### config.mk
export PLATFORM = ihp-sg13g2
export DESIGN_NAME = iob2axi_rd_sched_flat
export DESIGN_NICKNAME = d
export VERILOG_FILES = /design/src/rtl/iob2axi_rd_sched_if.sv /design/src/rtl/iob2axi_rd_sched.sv /design/src/flat_wrapper.sv
export SDC_FILE = /design/constraint.sdc
export NUM_CORES = 1
export LEC_CHECK = 0
export BUFFER_PORTS_ARGS = -buffer_cell sg13g2_buf_2
export CORE_ASPECT_RATIO = 1.1
export CORE_MARGIN = 20
export CORE_UTILIZATION = 54
export DETAILED_ROUTE_END_ITERATION = 8
export PLACE_DENSITY = 0.87
export SLEW_MARGIN = 25
export SYNTH_ARGS = -nofsm -noshare
export SYNTH_HDL_FRONTEND = slang
export SYNTH_SLANG_ARGS = --single-unit
### constraint.sdc
create_clock -name clk -period 3.2 [get_ports clk]
set_input_delay 0.32 -clock clk [delete_from_list [all_inputs] [get_ports clk]]
set_output_delay 0.32 -clock clk [all_outputs]
set_load 0.05 [all_outputs]
### src/rtl/iob2axi_rd_sched_if.sv
// Read-engine channel between the burst scheduler (master) and the AXI read engine (slave).
interface iob2axi_rd_sched_if #(
   parameter int ADDR_W = 32
);
   logic              rd_run;
   logic [ADDR_W-1:0] rd_addr;
   logic [7:0]        rd_length;
   logic              rd_ready;
   logic              rd_error;

   modport master (
      output rd_run,
      output rd_addr,
      output rd_length,
      input  rd_ready,
      input  rd_error
   );

   modport slave (
      input  rd_run,
      input  rd_addr,
      input  rd_length,
      output rd_ready,
      output rd_error
   );
endinterface

### src/rtl/iob2axi_rd_sched.sv
// Splits a word-count read transfer into AXI bursts that respect MAX_BURST and 4 KB pages,
// handing each burst to the read engine and accumulating the error result.
//
// state  | meaning
// IDLE   | waiting for start
// CHECK  | validate alignment and length of the latched request
// ISSUE  | burst presented; waits for engine ready, then for it to drop (accept)
// WAIT   | engine busy with the burst; account for it when ready returns
// DONE   | one-cycle completion pulse
module iob2axi_rd_sched #(
   parameter int ADDR_W    = 32,
   parameter int DATA_W    = 32,
   parameter int XFER_W    = 16,
   parameter int MAX_BURST = 256
) (
   input  logic                clk,
   input  logic                rst_n,
   input  logic                start_i,
   input  logic [ADDR_W-1:0]   base_addr_i,
   input  logic [XFER_W-1:0]   total_words_i,
   output logic                busy_o,
   output logic                done_o,
   output logic                error_o,
   output logic [XFER_W-1:0]   burst_cnt_o,
   iob2axi_rd_sched_if.master  rd_if
);

   localparam int BYTES      = DATA_W / 8;
   localparam int LOG2_BYTES = $clog2(BYTES);
   localparam int CW         = ((XFER_W > 13) ? XFER_W : 13) + 1;
   localparam logic [ADDR_W-1:0] ALIGN_MASK = ADDR_W'(BYTES - 1);

   typedef enum logic [2:0] {
      IDLE,
      CHECK,
      ISSUE,
      WAIT,
      DONE
   } state_t;

   state_t              state_q,     state_d;
   logic [ADDR_W-1:0]   cur_addr_q,  cur_addr_d;
   logic [XFER_W-1:0]   remaining_q, remaining_d;
   logic                error_q,     error_d;
   logic [XFER_W-1:0]   burst_cnt_q, burst_cnt_d;
   logic [ADDR_W-1:0]   rd_addr_q,   rd_addr_d;
   logic [7:0]          rd_length_q, rd_length_d;
   logic                issued_q,    issued_d;

   logic [8:0]          beats_cur;
   logic [ADDR_W-1:0]   burst_bytes;
   logic [XFER_W-1:0]   rem_next;

   // AXI len for the next burst: the smallest of remaining words, MAX_BURST and
   // the beats left before the next 4 KB page boundary (address is aligned here).
   function automatic logic [7:0] calc_len(input logic [11:0] page_off,
                                           input logic [XFER_W-1:0] rem);
      logic [12:0]   page_left;
      logic [CW-1:0] b;
      logic [CW-1:0] lim;
      page_left = 13'h1000 - {1'b0, page_off};
      b         = CW'(page_left >> LOG2_BYTES);
      lim       = CW'(rem);
      if (lim < b) b = lim;
      lim       = CW'(MAX_BURST);
      if (lim < b) b = lim;
      return 8'(b - CW'(1));
   endfunction

   assign beats_cur   = {1'b0, rd_length_q} + 9'd1;
   assign burst_bytes = ADDR_W'(beats_cur) << LOG2_BYTES;
   assign rem_next    = remaining_q - XFER_W'(beats_cur);

   always_ff @(posedge clk or negedge rst_n) begin
      if (!rst_n) begin
         state_q     <= IDLE;
         cur_addr_q  <= '0;
         remaining_q <= '0;
         error_q     <= 1'b0;
         burst_cnt_q <= '0;
         rd_addr_q   <= '0;
         rd_length_q <= '0;
         issued_q    <= 1'b0;
      end else begin
         state_q     <= state_d;
         cur_addr_q  <= cur_addr_d;
         remaining_q <= remaining_d;
         error_q     <= error_d;
         burst_cnt_q <= burst_cnt_d;
         rd_addr_q   <= rd_addr_d;
         rd_length_q <= rd_length_d;
         issued_q    <= issued_d;
      end
   end

   always_comb begin
      state_d     = state_q;
      cur_addr_d  = cur_addr_q;
      remaining_d = remaining_q;
      error_d     = error_q;
      burst_cnt_d = burst_cnt_q;
      rd_addr_d   = rd_addr_q;
      rd_length_d = rd_length_q;
      issued_d    = 1'b0;

      case (state_q)
         IDLE: begin
            if (start_i) begin
               cur_addr_d  = base_addr_i;
               remaining_d = total_words_i;
               error_d     = 1'b0;
               burst_cnt_d = '0;
               state_d     = CHECK;
            end
         end
         CHECK: begin
            if ((cur_addr_q & ALIGN_MASK) != '0) begin
               error_d = 1'b1;
               state_d = DONE;
            end else if (remaining_q == '0) begin
               state_d = DONE;
            end else begin
               state_d = ISSUE;
            end
         end
         ISSUE: begin
            // A low rd_ready only means "accepted" once we have actually driven rd_run;
            // this keeps us from mistaking a still-busy engine (e.g. after reset) for acceptance.
            issued_d = issued_q | rd_if.rd_ready;
            if (issued_q && !rd_if.rd_ready) begin
               state_d = WAIT;
            end
         end
         WAIT: begin
            if (rd_if.rd_ready) begin
               cur_addr_d  = cur_addr_q + burst_bytes;
               remaining_d = rem_next;
               burst_cnt_d = burst_cnt_q + XFER_W'(1);
               error_d     = error_q | rd_if.rd_error;
               if (rd_if.rd_error || (rem_next == '0)) begin
                  state_d = DONE;
               end else begin
                  state_d = ISSUE;
               end
            end
         end
         DONE: begin
            state_d = IDLE;
         end
         default: begin
            state_d = IDLE;
         end
      endcase

      if ((state_d == ISSUE) && (state_q != ISSUE)) begin
         rd_addr_d   = cur_addr_d;
         rd_length_d = calc_len(cur_addr_d[11:0], remaining_d);
      end
   end

   assign busy_o      = (state_q != IDLE);
   assign done_o      = (state_q == DONE);
   assign error_o     = error_q;
   assign burst_cnt_o = burst_cnt_q;

   assign rd_if.rd_run    = (state_q == ISSUE) && rd_if.rd_ready;
   assign rd_if.rd_addr   = rd_addr_q;
   assign rd_if.rd_length = rd_length_q;

endmodule

### src/flat_wrapper.sv
// flat-port wrapper written by rule: the top's interface ports become plain ports
module iob2axi_rd_sched_flat 
#(
   parameter int ADDR_W    = 32,
   parameter int DATA_W    = 32,
   parameter int XFER_W    = 16,
   parameter int MAX_BURST = 256
)
  (clk, rst_n, start_i, base_addr_i, total_words_i, busy_o, done_o, error_o, burst_cnt_o, rd_if_rd_run, rd_if_rd_addr, rd_if_rd_length, rd_if_rd_ready, rd_if_rd_error);
  iob2axi_rd_sched_if #(.ADDR_W(ADDR_W)) rd_if_i ();
  input  logic clk;
  input  logic rst_n;
  input  logic start_i;
  input  logic [ADDR_W-1:0] base_addr_i;
  input  logic [XFER_W-1:0] total_words_i;
  output logic busy_o;
  output logic done_o;
  output logic error_o;
  output logic [XFER_W-1:0] burst_cnt_o;
  output wire logic [$bits(rd_if_i.rd_run)-1:0] rd_if_rd_run;
  output wire logic [$bits(rd_if_i.rd_addr)-1:0] rd_if_rd_addr;
  output wire logic [$bits(rd_if_i.rd_length)-1:0] rd_if_rd_length;
  input wire logic [$bits(rd_if_i.rd_ready)-1:0] rd_if_rd_ready;
  input wire logic [$bits(rd_if_i.rd_error)-1:0] rd_if_rd_error;
  assign rd_if_rd_run = rd_if_i.rd_run;
  assign rd_if_rd_addr = rd_if_i.rd_addr;
  assign rd_if_rd_length = rd_if_i.rd_length;
  assign rd_if_i.rd_ready = rd_if_rd_ready;
  assign rd_if_i.rd_error = rd_if_rd_error;
  iob2axi_rd_sched #(.ADDR_W(ADDR_W), .DATA_W(DATA_W), .XFER_W(XFER_W), .MAX_BURST(MAX_BURST)) u_core (.clk(clk), .rst_n(rst_n), .start_i(start_i), .base_addr_i(base_addr_i), .total_words_i(total_words_i), .busy_o(busy_o), .done_o(done_o), .error_o(error_o), .burst_cnt_o(burst_cnt_o), .rd_if(rd_if_i));
endmodule
### ihp-sg13g2_excerpts/config.mk
# Excerpt of ihp-sg13g2/config.mk
# The design's config.mk overrides what is set with ?=.
export DONT_USE_CELLS += \
sg13g2_lgcp_1 \
sg13g2_sighold \
sg13g2_slgcp_1 \
sg13g2_dfrbp_2
export MIN_ROUTING_LAYER    ?= Metal2
export MAX_ROUTING_LAYER    ?= Metal5
### ihp-sg13g2_excerpts/tech.lef
# Excerpt of ihp-sg13g2/lef/sg13g2_tech.lef
LAYER Metal2
  TYPE ROUTING ;
  DIRECTION VERTICAL ;
  PITCH 0.48 ;
  WIDTH 0.20 ;
END Metal2
LAYER Metal3
  TYPE ROUTING ;
  DIRECTION HORIZONTAL ;
  PITCH 0.42 ;
  WIDTH 0.20 ;
END Metal3
LAYER Metal4
  TYPE ROUTING ;
  DIRECTION VERTICAL ;
  PITCH 0.48 ;
  WIDTH 0.20 ;
END Metal4
LAYER Metal5
  TYPE ROUTING ;
  DIRECTION HORIZONTAL ;
  PITCH 0.42 ;
  WIDTH 0.20 ;
END Metal5
# Excerpt of ihp-sg13g2/lef/sg13g2_stdcell.lef
SITE CoreSite
  CLASS CORE ;
  SIZE 0.48 BY 3.78 ;
END CoreSite
### ihp-sg13g2_excerpts/setRC.tcl
# Excerpt of ihp-sg13g2/setRC.tcl
# kohm/um and pF/um, for estimates until the routed wires are extracted.
set_layer_rc -layer Metal2 -resistance 2.53519E-03 -capacitance 1.69121E-04
set_layer_rc -layer Metal3 -resistance 1.54329E-03 -capacitance 1.82832E-04
set_layer_rc -layer Metal4 -resistance 6.31424E-04 -capacitance 1.66454E-04
set_layer_rc -layer Metal5 -resistance 6.84051E-04 -capacitance 8.57431E-05
set_wire_rc -signal -resistance 2.07259E-03 -capacitance 1.73072E-04
set_wire_rc -clock -resistance 2.48603E-03 -capacitance 1.44812E-04
### ihp-sg13g2_excerpts/cells.lib
/* An excerpt, not the whole library; the values are those that the flow read. Cells: for some kinds
   of gate, the type with the most total area after synthesis of run 1. Some cells of the worst
   setup path after synthesis of run 1 are included. Delay tables are given for some arcs of that
   path. Of an arc's conditions, only those that set its delay on the path are kept. The other
   tables are samples, cut to their first index points. Other cells, attributes and tables are
   omitted. */
/* ihp-sg13g2/lib/sg13g2_stdcell_typ_1p20V_25C.lib */
library (sg13g2_stdcell_typ_1p20V_25C) {
  delay_model : table_lookup;
  capacitive_load_unit (1,pf);
  leakage_power_unit : "1pW";
  time_unit : "1ns";
  voltage_unit : "1V";
  nom_temperature : 25;
  nom_voltage : 1.2;
  operating_conditions (sg13g2_stdcell_typ_1p20V_25C) {
    process : 1;
    temperature : 25;
    voltage : 1.2;
  }
  power_lut_template (POWER_7x7ds1) {
    variable_1 : input_transition_time;
    variable_2 : total_output_net_capacitance;
  }
  lu_table_template (TIMING_DELAY_7x7ds1) {
    variable_1 : input_net_transition;
    variable_2 : total_output_net_capacitance;
  }
  power_lut_template (passive_POWER_7x1ds1) {
    variable_1 : input_transition_time;
  }
  cell (sg13g2_a221oi_1) {
    area : 14.5152;
    pin (Y) {
      direction : "output";
      function : "!((A1*A2)+(B1*B2)+C1)";
      max_capacitance : 0.3;
      timing () {
        related_pin : "B1";
        timing_sense : negative_unate;
        timing_type : combinational;
        when : "(A1 * !A2 * B2 * !C1)";
        cell_rise (TIMING_DELAY_7x7ds1) {
          index_1 ("0.0186, 0.0966, 0.174, 0.3294, 0.6408, 1.263, 2.5074");
          index_2 ("0.001, 0.0234, 0.039, 0.0648, 0.108, 0.18, 0.3");
          values ( \
            "0.0954356, 0.296232, 0.433787, 0.660945, 1.04095, 1.67418, 2.72955", \
            "0.122105, 0.32595, 0.464102, 0.691878, 1.0722, 1.70558, 2.76193", \
            "0.141586, 0.351917, 0.490416, 0.718543, 1.0994, 1.73289, 2.78956", \
            "0.169938, 0.40228, 0.54362, 0.772564, 1.15366, 1.78748, 2.84372", \
            "0.207464, 0.48954, 0.64349, 0.881386, 1.26593, 1.90095, 2.95675", \
            "0.254606, 0.618826, 0.801697, 1.06937, 1.4767, 2.12261, 3.17955", \
            "0.323366, 0.80188, 1.03714, 1.36095, 1.83484, 2.5348, 3.6255" \
          );
        }
      }
    }
    pin (A1) {
      direction : "input";
      capacitance : 0.00296655;
    }
    pin (A2) {
      direction : "input";
      capacitance : 0.00300247;
    }
    pin (B1) {
      direction : "input";
      capacitance : 0.00292453;
    }
    pin (B2) {
      direction : "input";
      capacitance : 0.00302059;
    }
    pin (C1) {
      direction : "input";
      capacitance : 0.0028559;
    }
  }
  cell (sg13g2_and3_1) {
    area : 12.7008;
    pin (X) {
      direction : "output";
      function : "(A*B*C)";
      max_capacitance : 0.3;
      timing () {
        related_pin : "B";
        timing_sense : positive_unate;
        timing_type : combinational;
        cell_rise (TIMING_DELAY_7x7ds1) {
          index_1 ("0.0186, 0.0966, 0.174, 0.3294, 0.6408, 1.263, 2.5074");
          index_2 ("0.001, 0.0234, 0.039, 0.0648, 0.108, 0.18, 0.3");
          values ( \
            "0.0991048, 0.174572, 0.218677, 0.290269, 0.409874, 0.608918, 0.940411", \
            "0.129781, 0.205969, 0.250111, 0.321909, 0.441341, 0.640349, 0.971786", \
            "0.152556, 0.230409, 0.27465, 0.346648, 0.466386, 0.665333, 0.997062", \
            "0.186527, 0.267492, 0.311633, 0.383739, 0.503387, 0.701837, 1.03332", \
            "0.234867, 0.322889, 0.367178, 0.438386, 0.558913, 0.758174, 1.09012", \
            "0.300565, 0.402416, 0.448567, 0.520572, 0.640538, 0.838875, 1.17102", \
            "0.391261, 0.51569, 0.567002, 0.641074, 0.761564, 0.960369, 1.2917" \
          );
        }
      }
    }
    pin (A) {
      direction : "input";
      capacitance : 0.00253572;
    }
    pin (B) {
      direction : "input";
      capacitance : 0.00251441;
    }
    pin (C) {
      direction : "input";
      capacitance : 0.00252248;
    }
  }
  cell (sg13g2_dfrbpq_1) {
    area : 48.9888;
    cell_leakage_power : 510.516;
    pin (Q) {
      direction : "output";
      function : "IQ";
      max_capacitance : 0.3;
      timing () {
        related_pin : "CLK";
        timing_sense : non_unate;
        timing_type : rising_edge;
        cell_rise (TIMING_DELAY_7x7ds1) {
          index_1 ("0.0186, 0.0966, 0.174, 0.3294, 0.6408, 1.263, 2.5074");
          index_2 ("0.001, 0.0234, 0.039, 0.0648, 0.108, 0.18, 0.3");
          values ( \
            "0.156312, 0.221556, 0.264872, 0.336742, 0.456284, 0.655461, 0.98727", \
            "0.193883, 0.259702, 0.303134, 0.374646, 0.494267, 0.693571, 1.02603", \
            "0.219552, 0.28525, 0.328671, 0.400172, 0.519756, 0.718981, 1.05283", \
            "0.258003, 0.323679, 0.367198, 0.438686, 0.558207, 0.75734, 1.0894", \
            "0.313349, 0.378983, 0.422406, 0.494019, 0.613563, 0.812697, 1.14462", \
            "0.389671, 0.455303, 0.498808, 0.570266, 0.689911, 0.889149, 1.22102", \
            "0.492522, 0.55849, 0.601935, 0.673454, 0.793027, 0.992345, 1.32417" \
          );
        }
      }
    }
    pin (CLK) {
      direction : "input";
      capacitance : 0.00276968;
      internal_power () {
        rise_power (passive_POWER_7x1ds1) {
          index_1 ("0.0186, 0.0966");
          values ( \
            "0.0110468, 0.0106605" \
          );
        }
      }
    }
    pin (D) {
      direction : "input";
      capacitance : 0.00141962;
    }
    pin (RESET_B) {
      direction : "input";
      capacitance : 0.00508666;
    }
    ff (IQ,IQN) {
      clear : "RESET_B'";
      clocked_on : "CLK";
      next_state : "D";
    }
  }
  cell (sg13g2_mux2_1) {
    area : 18.144;
    cell_leakage_power : 246.339;
    pin (X) {
      direction : "output";
      function : "(!S*A0)+(S*A1)";
      max_capacitance : 0.3;
    }
    pin (A0) {
      direction : "input";
      capacitance : 0.00278055;
    }
    pin (A1) {
      direction : "input";
      capacitance : 0.00288461;
    }
    pin (S) {
      direction : "input";
      capacitance : 0.00505031;
    }
  }
  cell (sg13g2_nand2_1) {
    area : 7.2576;
    cell_leakage_power : 81.2456;
    pin (Y) {
      direction : "output";
      function : "!(A*B)";
      max_capacitance : 0.3;
    }
    pin (A) {
      direction : "input";
      capacitance : 0.00288593;
    }
    pin (B) {
      direction : "input";
      capacitance : 0.00297812;
    }
  }
  cell (sg13g2_o21ai_1) {
    area : 9.072;
    cell_leakage_power : 126.64;
    pin (Y) {
      direction : "output";
      function : "!((A1+A2)*B1)";
      max_capacitance : 0.3;
      internal_power () {
        related_pin : "B1";
        rise_power (POWER_7x7ds1) {
          index_1 ("0.0186, 0.0966, 0.174");
          index_2 ("0.001, 0.0234, 0.039");
          values ( \
            "0.00172614, 0.00224959, 0.00224182", \
            "0.00156982, 0.00200902, 0.00204874", \
            "0.00172095, 0.00186158, 0.00200056" \
          );
        }
      }
    }
    pin (A1) {
      direction : "input";
      capacitance : 0.00337155;
    }
    pin (A2) {
      direction : "input";
      capacitance : 0.0033406;
    }
    pin (B1) {
      direction : "input";
      capacitance : 0.00320963;
    }
  }
}
Use of the excerpt's cells after synthesis of run 1

Cells by type:

| library cell     | count | total area (um2) |
|---|---|---|
| dfrbpq_1         | 109   | 5,339.8 |
| o21ai_1          | 104   | 943.5 |
| mux2_1           | 39    | 707.6 |
| nand2_1          | 92    | 667.7 |
| a221oi_1         | 42    | 609.6 |
| and3_1           | 22    | 279.4 |
| other types (33) | 667   | 6,568.3 |
| total            | 1,075 | 15,116.0 |

Slew, load and delay along the worst setup path after synthesis of run 1

Ideal clock, no wire load.

Path kind: flip-flop to flip-flop
Clock arrival at the launching flip-flop: 0.0000 ns

Arcs:

| library cell | pins     | edge in and out | input transition (ns) | fanout | load capacitance (pF) | cell delay (ns) | arrival at the output (ns) |
|---|---|---|---|---|---|---|---|
| dfrbpq_1     | CLK to Q | rise to rise    | 0.0000                | 5      | 0.0759                | 0.3585          | 0.3585 |
| buf_16       | A to X   | rise to rise    | 0.3137                | 10     | 0.0322                | 0.1567          | 0.5152 |
| nand4_1      | D to Y   | rise to fall    | 0.0359                | 1      | 0.0036                | 0.1090          | 0.6242 |
| buf_4        | A to X   | fall to fall    | 0.1096                | 6      | 0.0213                | 0.1184          | 0.7425 |
| buf_4        | A to X   | fall to fall    | 0.0341                | 10     | 0.0298                | 0.0900          | 0.8325 |
| nand3_1      | C to Y   | fall to rise    | 0.0378                | 1      | 0.0031                | 0.0452          | 0.8776 |
| a22oi_1      | B2 to Y  | rise to fall    | 0.0360                | 2      | 0.0055                | 0.0597          | 0.9374 |
| or4_1        | B to X   | fall to fall    | 0.0627                | 2      | 0.0079                | 0.2233          | 1.1606 |
| a221oi_1     | B1 to Y  | fall to rise    | 0.0579                | 1      | 0.0026                | 0.1232          | 1.2839 |
| and2_1       | B to X   | rise to rise    | 0.1036                | 1      | 0.0039                | 0.1126          | 1.3965 |
| buf_4        | A to X   | rise to rise    | 0.0325                | 4      | 0.0230                | 0.0963          | 1.4928 |
| inv_4        | A to Y   | rise to fall    | 0.0405                | 9      | 0.0258                | 0.0379          | 1.5306 |
| or4_1        | C to X   | fall to fall    | 0.0293                | 1      | 0.0026                | 0.1758          | 1.7065 |
| buf_2        | A to X   | fall to fall    | 0.0411                | 5      | 0.0176                | 0.0940          | 1.8005 |
| a221oi_1     | A1 to Y  | fall to rise    | 0.0404                | 4      | 0.0111                | 0.2056          | 2.0061 |
| and3_1       | B to X   | rise to rise    | 0.2070                | 1      | 0.0030                | 0.1670          | 2.1730 |
| a221oi_1     | A2 to Y  | rise to fall    | 0.0364                | 2      | 0.0115                | 0.1100          | 2.2830 |
| nor4_2       | C to Y   | fall to rise    | 0.1157                | 3      | 0.0089                | 0.1675          | 2.4506 |
| a221oi_1     | A1 to Y  | rise to fall    | 0.1436                | 1      | 0.0014                | 0.1044          | 2.5549 |

Data arrival time: 2.5549 ns
Required time: 3.0609 ns
Path slack: 0.5060 ns

==> flow_metrics.tcl, run 1 <==
set metrics [dict create \
    status "finished, violations left" \
    violations "max-fanout violations" \
    placedInstanceArea_um2 15900 \
    die_area_um2 43000 \
    r2r_end "u_core.rd_if.rd_length[2]" \
    cp_data_arrival_time_ps 3180 \
    synth_flop_cell "dfrbpq_1" \
    ys.warnings.count 1 \
    crit_slowest_cell "and4_2" \
    n_fill_cell 1385 \
    grt_max_degree 17 \
    ys_ff_latch 109 \
    syn_to_final_growth_pct 11.1 \
    ys_seq_area_share_pct 35.3 \
    p_total_mw 8.19 \
    post-route-period-util_pct 94.6 \
    die_h_um 215 \
    p_leak_nw 753 \
    path_cells "buf_1 -> and4_2 -> buf_1 -> buf_2 -> nand3_1 -> a221oi_1 -> nor4_1 -> a221oi_1 -> and2_1 -> inv_4 -> or4_1 -> a221oi_1 -> and3_1 -> a221oi_1 -> buf_2 -> nor3_2 -> a221oi_1" \
    dr.pass1.iters 5 \
    fin_ws_ps 173 \
    maxSlewHeadroom_pct 80.6 \
    avgSynthCellArea_um2 14.1 \
    r2r_slack_ps 170 \
    drive_gt1_share_pct 13.8 \
    crit_top_cell "a221oi_1" \
    tightest_slew_ps 486 \
    overflow 0 \
    wl_um 35800 \
    wl_per_cell_um 29.4 \
    max-vdd-ir-drop_uv 12600 \
    initial_core_util_pct 55.8 \
    drtIter0Drc 642 \
    viasPerCell 7.16 \
    antenna_found_initial 0 \
    yosysUniqueCellTypes 39 \
    cp_max_fo 8 \
    critPathBufInv 5 \
    n_antenna_cell 0 \
    maxCapViolCount 0 \
    place.gp.congestion 0.527 \
    critPathCaptureType "register" \
    drc_errors 0 \
    final_nets 1269 \
    r2r_start "u_core.rd_if.rd_length[2]" \
    hp-start "start_i" \
    cp_top_family "simple AND/OR/NAND/NOR gates" \
    syn_area_um2 15100 \
    clock-sinks 109 \
    synth_nets 1128 \
    num_vias 8717 \
    cts_root_buf "buf_8" \
    numCtsBuffers 17 \
    htreeDepth 4 \
    required_ps 3360 \
    clkLatencyLatePin_ps 300 \
    startpoint_type "register" \
    final_cell_mix "buf_2, dfrbpq_1, o21ai_1" \
    powerDensity_nw_per_um2 488 \
    clockBufferDepth 2 \
    drv_fanout 1 \
    grt_pass1_vias 8153 \
    fmax_mhz 330 \
    rows 45 \
    setup_viol 0 \
    path_clk_slew_ps 30 \
    hold_buffers 0 \
    worstHoldEndpoint "u_core.state_q[0]" \
    skew_ps 7.73 \
    place_hpwl_um 28100 \
    layout_commonest_cell "buf_2" \
    reg2reg_depth 17 \
    design_area_um2 16800 \
    dp_slack_ps 197 \
    whs_ps 216 \
    die_w_um 200 \
    taps 0 \
    num_io_pins 113 \
    ant_nets 0 \
    core_area_um2 27100 \
    grtUsageTotal_pct 11.1 \
    critPathMaxStageDelay_ps 270 \
    io_buffers 112 \
    post-route-min-period_ps 3030 \
    hold_viol 0 \
    synthCells 1075 \
    hold_class "in2reg" \
    crit_type "reg2reg" \
    min_path_cells 3 \
    tritoncts "done" \
    slew_viol_final 0 \
    grt_pass1_wl_um 55200 \
]
==> worst reg2reg max path, stage by stage, from the launching register on <==
cell	delay, ps
dfrbpq_1	180
buf_1	140
and4_2	270
buf_1	130
buf_2	130
nand3_1	130
a221oi_1	200
nor4_1	90
a221oi_1	110
and2_1	200
inv_4	40
or4_1	270
a221oi_1	260
and3_1	180
a221oi_1	80
buf_2	110
nor3_2	220
a221oi_1	150
==> stage by stage <==
| stage | utilization, % | setup TNS (ps) | std cells |
|---|---|---|---|
| 2_1_floorplan | - | 0 | 1075 |
| 3_3_place_gp | 58.8 | 0 | 1187 |
| 3_5_place_dp | 58.8 | 0 | 1187 |
| 4_1_cts | 61.6 | 0 | 1207 |
| 5_1_grt | 61.9 | -5.97 | 1217 |
| 6_report | 61.9 | 0 | 1217 |
==> registers in the layout, summed over array words and instances (netlist names) <==
register	count
u_core.rd_if.rd_addr	32
u_core.issued_q	1
u_core.state_q	3
u_core.rd_if.rd_length	8
u_core.cur_addr_q	32
u_core.burst_cnt_o	16
u_core.error_o	1
u_core.remaining_q	16
==> routing by layer <==
layer   part of all wire (%)  wire (um)  global-route usage [%]  vias up
Metal5                  0.13         46                       0        -
Metal3                    45      16000                    17.1      528
Metal2                    47      16800                    28.1     3996
Metal1                     -          -                       -     4186
Metal4                   8.3       2970                   0.585        7
==> power breakdown <==
| part | internal [mW] | switching [mW] | total [mW] |
|---|---|---|---|
| Combinational | 1.53 | 2.61 | 4.14 |
| Sequential | 2.57 | 0.342 | 2.91 |
| Clock | 0.752 | 0.389 | 1.14 |
==> final cells by class <==
| class | instances | area, um2 | area share [%] |
|---|---|---|---|
| multi-input combinational | 809 | 8470 | 50.4 |
| sequential | 109 | 5340 | 31.8 |
| inverter | 52 | 294 | 1.75 |
| clock buffer | 17 | 749 | 4.46 |
| clock inverter | 3 | 16.3 | 0.0973 |
| timing repair buffer | 227 | 1920 | 11.4 |
==> how the worst max path moves through the flow <==
| stage | startpoint | to | slack [ps] | depth (start not counted) |
|---|---|---|---|---|
| 2_1_floorplan | u_core.rd_if.rd_length[0] | u_core.rd_if.rd_length[5] | 510 | 18 |
| 3_3_place_gp | start_i | u_core.rd_if.rd_length[4] | 300 | 14 |
| 3_5_place_dp | u_core.rd_if.rd_length[2] | u_core.rd_if.rd_length[2] | 200 | 17 |
| 4_1_cts | u_core.rd_if.rd_length[2] | u_core.rd_if.rd_length[2] | 130 | 17 |
| 5_1_grt | u_core.rd_if.rd_length[2] | u_core.rd_if.rd_length[7] | -3 | 19 |
| 6_report | u_core.rd_if.rd_length[2] | u_core.rd_if.rd_length[2] | 170 | 17 |
==> cells by family after synthesis <==
family / Yosys count / synth area share [%]
simple gates: 444 / 27.4
mux: 39 / 4.68
buf+inv: 157 / 8.76
compound gates: 284 / 19.8
xor+xnor: 42 / 4.03
flops: 109 / 35.3
==> what timing repair did <==
action,4_1_cts,5_1_grt
setup buffers,0,10
setup endpoints to repair,0,10
resized for setup,0,7
==> synth_stat cells, types with 12 or more instances <==
cell type / number / area share, %
nor2_1: 74 / 3.6
inv_1: 48 / 1.7
nor4_1: 14 / 1.0
buf_2: 30 / 1.8
nor2b_1: 13 / 0.78
nand3_1: 52 / 3.1
dfrbpq_1: 109 / 35
a21o_1: 26 / 2.2
xnor2_1: 32 / 3.1
a221oi_1: 42 / 4.0
and4_1: 14 / 1.3
and2_1: 41 / 2.5
nand2_1: 92 / 4.4
buf_1: 56 / 2.7
or2_1: 12 / 0.72
mux2_1: 39 / 4.7
nand2b_1: 23 / 1.4
and3_1: 22 / 1.8
o21ai_1: 104 / 6.2
nor3_1: 29 / 1.7
a22oi_1: 43 / 3.1
buf_4: 13 / 1.2
a21oi_1: 67 / 4.0
nand4_1: 20 / 1.4
Power figures use the tool's default switching activity.
==> run 2, diff against run 1 <==
Settings changed: ABC_AREA set to 1, PLACE_DENSITY 0.87 to 0.88.
==> run 2 against run 1 <==
Effect of this change: combinational power is 5.6% higher; power up 2.7%; first-iteration DRC count decreased by 24%; synthesized cell count down 19%; non-clock buffer count rose by 16; via count shrank 19%; critical path depth grew 14; cell area decreased by 11%; synthesized area down 19%; clock power barely moved; the run ends with max-fanout violations, negative setup slack unresolved; hold slack better by 29 ps; cell count decreased by 9.0%.
==> flow_metrics.tcl, run 2 <==
set metrics [dict create \
    post-synth-top-area-fraction_pct 43.5 \
    wl_per_cell_um 26.1 \
    grt_pass1_vias 6291 \
    htreeDepth 4 \
    grt_pass1_wl_um 41500 \
    synth_flop_cell "dfrbpq_1" \
    status "finished, violations left" \
    viasPerCell 6.37 \
    rows 41 \
    slew_viol_final 0 \
    min_path_cells 3 \
    grtUsageTotal_pct 9.89 \
    max-vdd-ir-drop_uv 27200 \
    post-route-min-period_ps 3230 \
    clkLatencyLatePin_ps 300 \
    antenna_found_initial 0 \
    violations "max-fanout violations, negative setup slack" \
    tritoncts "done" \
    avgSynthCellArea_um2 14.0 \
    crit_top_cell "nand2_2" \
    p_int_mw 4.98 \
    fmax_mhz 310 \
    r2r_slack_ps -30 \
    p_sw_share_pct 40.9 \
    num_vias 7047 \
    cts_root_buf "buf_8" \
    setup_viol 6 \
    critPathMaxStageDelay_ps 210 \
    reg2reg_depth 31 \
    yosysUniqueCellTypes 34 \
    p_sw_mw 3.44 \
    grt_max_degree 17 \
    dp_slack_ps -114 \
    place_hpwl_um 21700 \
    regArea_um2 5350 \
    final_cell_mix "nand2_1, buf_2, buf_1" \
    synthCells 874 \
    pwr-share-seq_pct 34.4 \
    hold_buffers 0 \
    ys.warnings.count 1 \
    clockBufferDepth 2 \
    die_w_um 184 \
    layout_commonest_cell "nand2_1" \
    drtIter0Drc 487 \
    io_buffers 112 \
    cp_data_arrival_time_ps 3390 \
    n_fill_cell 1059 \
    powerDensity_nw_per_um2 565 \
    crit_slowest_cell "dfrbpq_1" \
    r2r_start "u_core.rd_if.rd_length[0]" \
    dr.pass1.iters 5 \
    crit_type "reg2reg" \
    dp_cells 1025 \
    num_io_pins 113 \
    taps 0 \
    core_area_um2 22200 \
    initial_core_util_pct 55.1 \
    drc_errors 0 \
    synth_nets 927 \
    rsz0062_at_grt "yes" \
    numCtsBuffers 17 \
    ant_nets 0 \
    final_nets 1159 \
    skew_ps 13.6 \
    fin_ws_ps -30.2 \
    wl_um 28900 \
    yosysMostFrequentCell "nand2_1" \
    worstHoldEndpoint "u_core.cur_addr_q[15]" \
    combPwrFrac_pct 51.9 \
    synth_area_leaders "dfrbpq_1, nand2_1, nand3_1" \
    finalNonFillerCells 1107 \
    critPathCaptureType "register" \
    drive_gt1_share_pct 22.5 \
    place.gp.congestion 0.514 \
    ys_ff_latch 109 \
    hold_class "in2reg" \
    path_clk_slew_ps 30 \
    yosys-top-cells-count "nand2_1, dfrbpq_1, inv_1" \
    cp_max_fo 8 \
    post-route-period-util_pct 101 \
    syn_to_final_growth_pct 21.4 \
    die_area_um2 36400 \
    ys_seq_area_share_pct 43.5 \
    p_clk_share_pct 13.7 \
    p_leak_nw 567 \
    hold_viol 0 \
    tightest_slew_ps 451 \
    overflow 0 \
    clock-sinks 109 \
    multiInputGateArea_um2 6130 \
    n_antenna_cell 0 \
    r2r_end "u_core.rd_if.rd_length[1]" \
    die_h_um 198 \
    syn_area_um2 12300 \
    required_ps 3360 \
    maxSlewHeadroom_pct 82.0 \
    maxCapViolCount 0 \
    startpoint_type "register" \
    drv_fanout 1 \
    hp-start "base_addr_i[15]" \
    yosysTopAreaCell "dfrbpq_1" \
]
-- run 2: power groups by stage --
stage	combinational (mW)	clock, mW	sequential (mW)
2_1_floorplan	2.57	0	3.21
3_3_place_gp	3.72	0	2.89
3_5_place_dp	3.82	0	2.91
4_1_cts	3.88	1.16	2.89
5_1_grt	4.75	1.20	2.94
6_report	4.37	1.15	2.90
-- run 2: stage by stage --
step	util, %	area (um2)	power (mW)	hold WS [ps]	TNS (ps)
2_1_floorplan	-	12300	5.78	270	0
3_3_place_gp	60.4	13400	6.61	288	0
3_5_place_dp	60.4	13400	6.72	295	-706
4_1_cts	64.2	14300	7.93	214	0
5_1_grt	66.9	14900	8.90	217	-2020
6_report	66.9	14900	8.42	244	-65.0
-- run 2: metal layers --
metal / track usage (%) / vias up / routed length, um
Metal2: 26.3 / 3165 / 14600
Metal3: 14.4 / 432 / 11600
Metal1: - / 3433 / -
Metal5: 0 / - / 77
Metal4: 0.311 / 17 / 2580
-- run 2: how the worst max path moves through the flow --
stage,to,startpoint,slack (ps)
5_1_grt,u_core.rd_if.rd_length[1],u_core.state_q[1],-220
4_1_cts,u_core.rd_if.rd_length[1],u_core.rd_if.rd_length[2],20
2_1_floorplan,u_core.rd_if.rd_length[5],u_core.rd_if.rd_length[0],260
3_3_place_gp,u_core.rd_if.rd_length[1],start_i,60
3_5_place_dp,u_core.rd_if.rd_length[1],start_i,-110
6_report,u_core.rd_if.rd_length[1],u_core.rd_if.rd_length[0],-30
-- run 2: cell type report --
type                    instances  area share (%)
clock inverters                 3           0.110
inverters                      98            3.68
multi-input cells             637            41.2
clock buffers                  17            5.03
repair buffers                243            14.1
flip-flops and latches        109            35.9
-- run 2: cells by family (layout without fill, tap and decap cells) --
family	Yosys count	after routing	share of synthesized area [%]
AOI/OAI and AO/OA	131	131	10.7
xor gates and xnor gates	30	30	3.55
buffers and inverters	128	361	7.40
DFF	109	109	43.5
muxes	25	25	3.71
and+or+nand+nor	451	451	31.1
-- run 2: timing repair --
action | in CTS | in global routing
cloned | 0 | 0
gates resized for setup | 1 | 49
setup buffers | 10 | 52
setup endpoints to repair | 9 | 22
pin swaps | 10 | 45
-- run 2: critical path, delay by kind of cell, from the launching register on --
family	cells	cell delay [ps]
xor+xnor	1	100
simple gates	23	1950
buf+inv	5	570
flops	1	210
compound gates	2	280
==> run 3, diff against run 2 <==
Settings changed: CORE_UTILIZATION 54 to 52, PLACE_DENSITY 0.88 to 0.89.
Clock period 3.2 ns to 2.77 ns, I/O delays scaled along.
==> run 3 against run 2 <==
Effect of this change: the flow still finishes with violations (max-fanout violations, negative setup slack); sequential share of layout area is 3.4 points lower; first-iteration DRC count is 27% higher; sequential cell count stayed put; count of clock-buffer cells in the layout is 11 higher; power is 30% higher; register-to-register slack worse by 320 ps; cell area is 11% higher; non-clock buffer count is 150 higher; wire length is 16% higher; die area is 3.0% higher; largest cell class unchanged.
==> flow_metrics.tcl, run 3 (synthesized netlist as in run 2, its figures left out) <==
set metrics [dict create \
    status "finished, violations left" \
    violations "max-fanout violations, negative setup slack" \
    clkLatencyLatePin_ps 310 \
    viasPerCell 6.17 \
    drv_fanout 1 \
    fin_ws_ps -355 \
    tritoncts "done" \
    final_cell_mix "buf_1, nand2_1, buf_2" \
    ant_nets 0 \
    r2r_slack_ps -350 \
    maxCapViolCount 0 \
    reg2reg_depth 30 \
    clockBufferDepth 2 \
    hold_class "in2reg" \
    grt_pass1_wl_um 48400 \
    setup_tns_ps -3160 \
    htreeDepth 4 \
    num_io_pins 113 \
    io_buffers 112 \
    setup_viol 14 \
    die_area_um2 37500 \
    overflow 0 \
    r2r_end "u_core.rd_if.rd_length[0]" \
    cp_data_arrival_time_ps 3290 \
    antenna_found_initial 0 \
    post-route-min-period_ps 3120 \
    required_ps 2930 \
    multiInputGateArea_um2 6290 \
    grt_max_degree 17 \
    wl_um 33400 \
    r2r_start "u_core.rd_if.rd_length[3]" \
    clock-sinks 109 \
    regArea_um2 5350 \
    dr.pass1.iters 5 \
    finalNonFillerCells 1268 \
    core_area_um2 22600 \
    cts_root_buf "buf_8" \
    crit_slowest_cell "dfrbpq_1" \
    taps 0 \
    grt_pass1_vias 7220 \
    initial_core_util_pct 54.2 \
    crit_type "reg2reg" \
    final_nets 1309 \
    maxSlewHeadroom_pct 84.5 \
    wl_per_cell_um 26.3 \
    n_fill_cell 894 \
    cp_max_fo 6 \
    p_leak_nw 537 \
    fmax_mhz 320 \
    path_clk_slew_ps 30 \
    min_path_cells 3 \
    powerDensity_nw_per_um2 666 \
    critPathCaptureType "register" \
    rows 41 \
    critPathMaxStageDelay_ps 180 \
    fin_util_pct 72.8 \
    layout_commonest_cell "buf_1" \
    place_hpwl_um 23500 \
    die_w_um 186 \
    dp_cells 1162 \
    drc_errors 0 \
    startpoint_type "register" \
    grtUsageTotal_pct 11.3 \
    drtIter0Drc 619 \
    num_vias 7829 \
    die_h_um 201 \
    n_antenna_cell 0 \
    hp-start "base_addr_i[15]" \
    place.gp.congestion 0.513 \
    slew_viol_final 0 \
    syn_to_final_growth_pct 34.2 \
    skew_ps 10.7 \
    worstHoldEndpoint "u_core.cur_addr_q[15]" \
    whs_ps 206 \
    max-vdd-ir-drop_uv 19300 \
    hold_viol 0 \
    crit_top_cell "nand2_2" \
    rsz0062_at_grt "yes" \
    tightest_slew_ps 388 \
    numCtsBuffers 17 \
    post-route-period-util_pct 113 \
    drive_gt1_share_pct 24.6 \
]
[run 3: changes by cell type in the layout (fill, tap and decap cells not counted), moves of 4 or more]
cell,change
nand2_2,+19
nor2_2,+9
buf_8,+7
nand2_1,-19
nor2_1,-9
buf_1,+139
buf_2,+14
inv_1,-4
[run 3: how the worst max path moves through the flow]
stage	from	end	slack, ps	cells after the start
2_1_floorplan	u_core.rd_if.rd_length[0]	u_core.rd_if.rd_length[5]	-50	27
3_3_place_gp	start_i	u_core.rd_if.rd_length[7]	-210	30
3_5_place_dp	u_core.rd_if.rd_length[1]	u_core.rd_if.rd_length[1]	-320	27
4_1_cts	u_core.rd_if.rd_length[2]	u_core.rd_if.rd_length[0]	-180	32
5_1_grt	u_core.rd_if.rd_length[2]	u_core.rd_if.rd_length[0]	-580	34
6_report	u_core.rd_if.rd_length[3]	u_core.rd_if.rd_length[0]	-350	30
[run 3: stage by stage]
stage / total power [mW] / setup slack [ps] / area (um2)
floorplan: 6.68 / -46.5 / 12300
global placement: 8.37 / -213 / 14600
detailed placement: 8.56 / -323 / 14600
CTS: 10.3 / -180 / 15900
global route: 11.5 / -580 / 16500
finish: 11.0 / -355 / 16500
[run 3: final cells by class]
| class | count | share of cell area (%) |
|---|---|---|
| clock buffers | 28 | 5.04 |
| clock inverters | 3 | 0.0992 |
| inverters | 98 | 3.39 |
| multi-input cells | 637 | 38.2 |
| flip-flops and latches | 109 | 32.5 |
| repair buffers | 393 | 20.8 |
[run 3: report_power, final]
group	total, mW	internal (mW)	switching, mW
clock network	1.38	0.913	0.469
registers	3.36	3.02	0.345
logic	6.21	2.54	3.67
[run 3: critical path, delay by kind of cell (launching register included)]
family	cells	cell delay, ps
flip-flops	1	180
AO/OA/AOI/OAI	2	250
AND/OR/NAND/NOR	22	1910
buffers and inverters	5	490
XOR/XNOR	1	160
[run 3: timing repair]
item | in CTS | in global routing
setup endpoints to repair | 39 | 50
endpoints found under the hold margin | 0 | 0
pin swaps | 39 | 63
resized for setup | 33 | 77
setup buffers | 59 | 44
hold buffers | 0 | 0
[run 3: layer usage]
metal   vias to the layer above  wire length, um  GRT usage [%]
Metal5                        -               30              0
Metal1                     3742                -              -
Metal2                     3545            16700           29.6
Metal4                        9             3670           1.37
Metal3                      533            13000           16.1
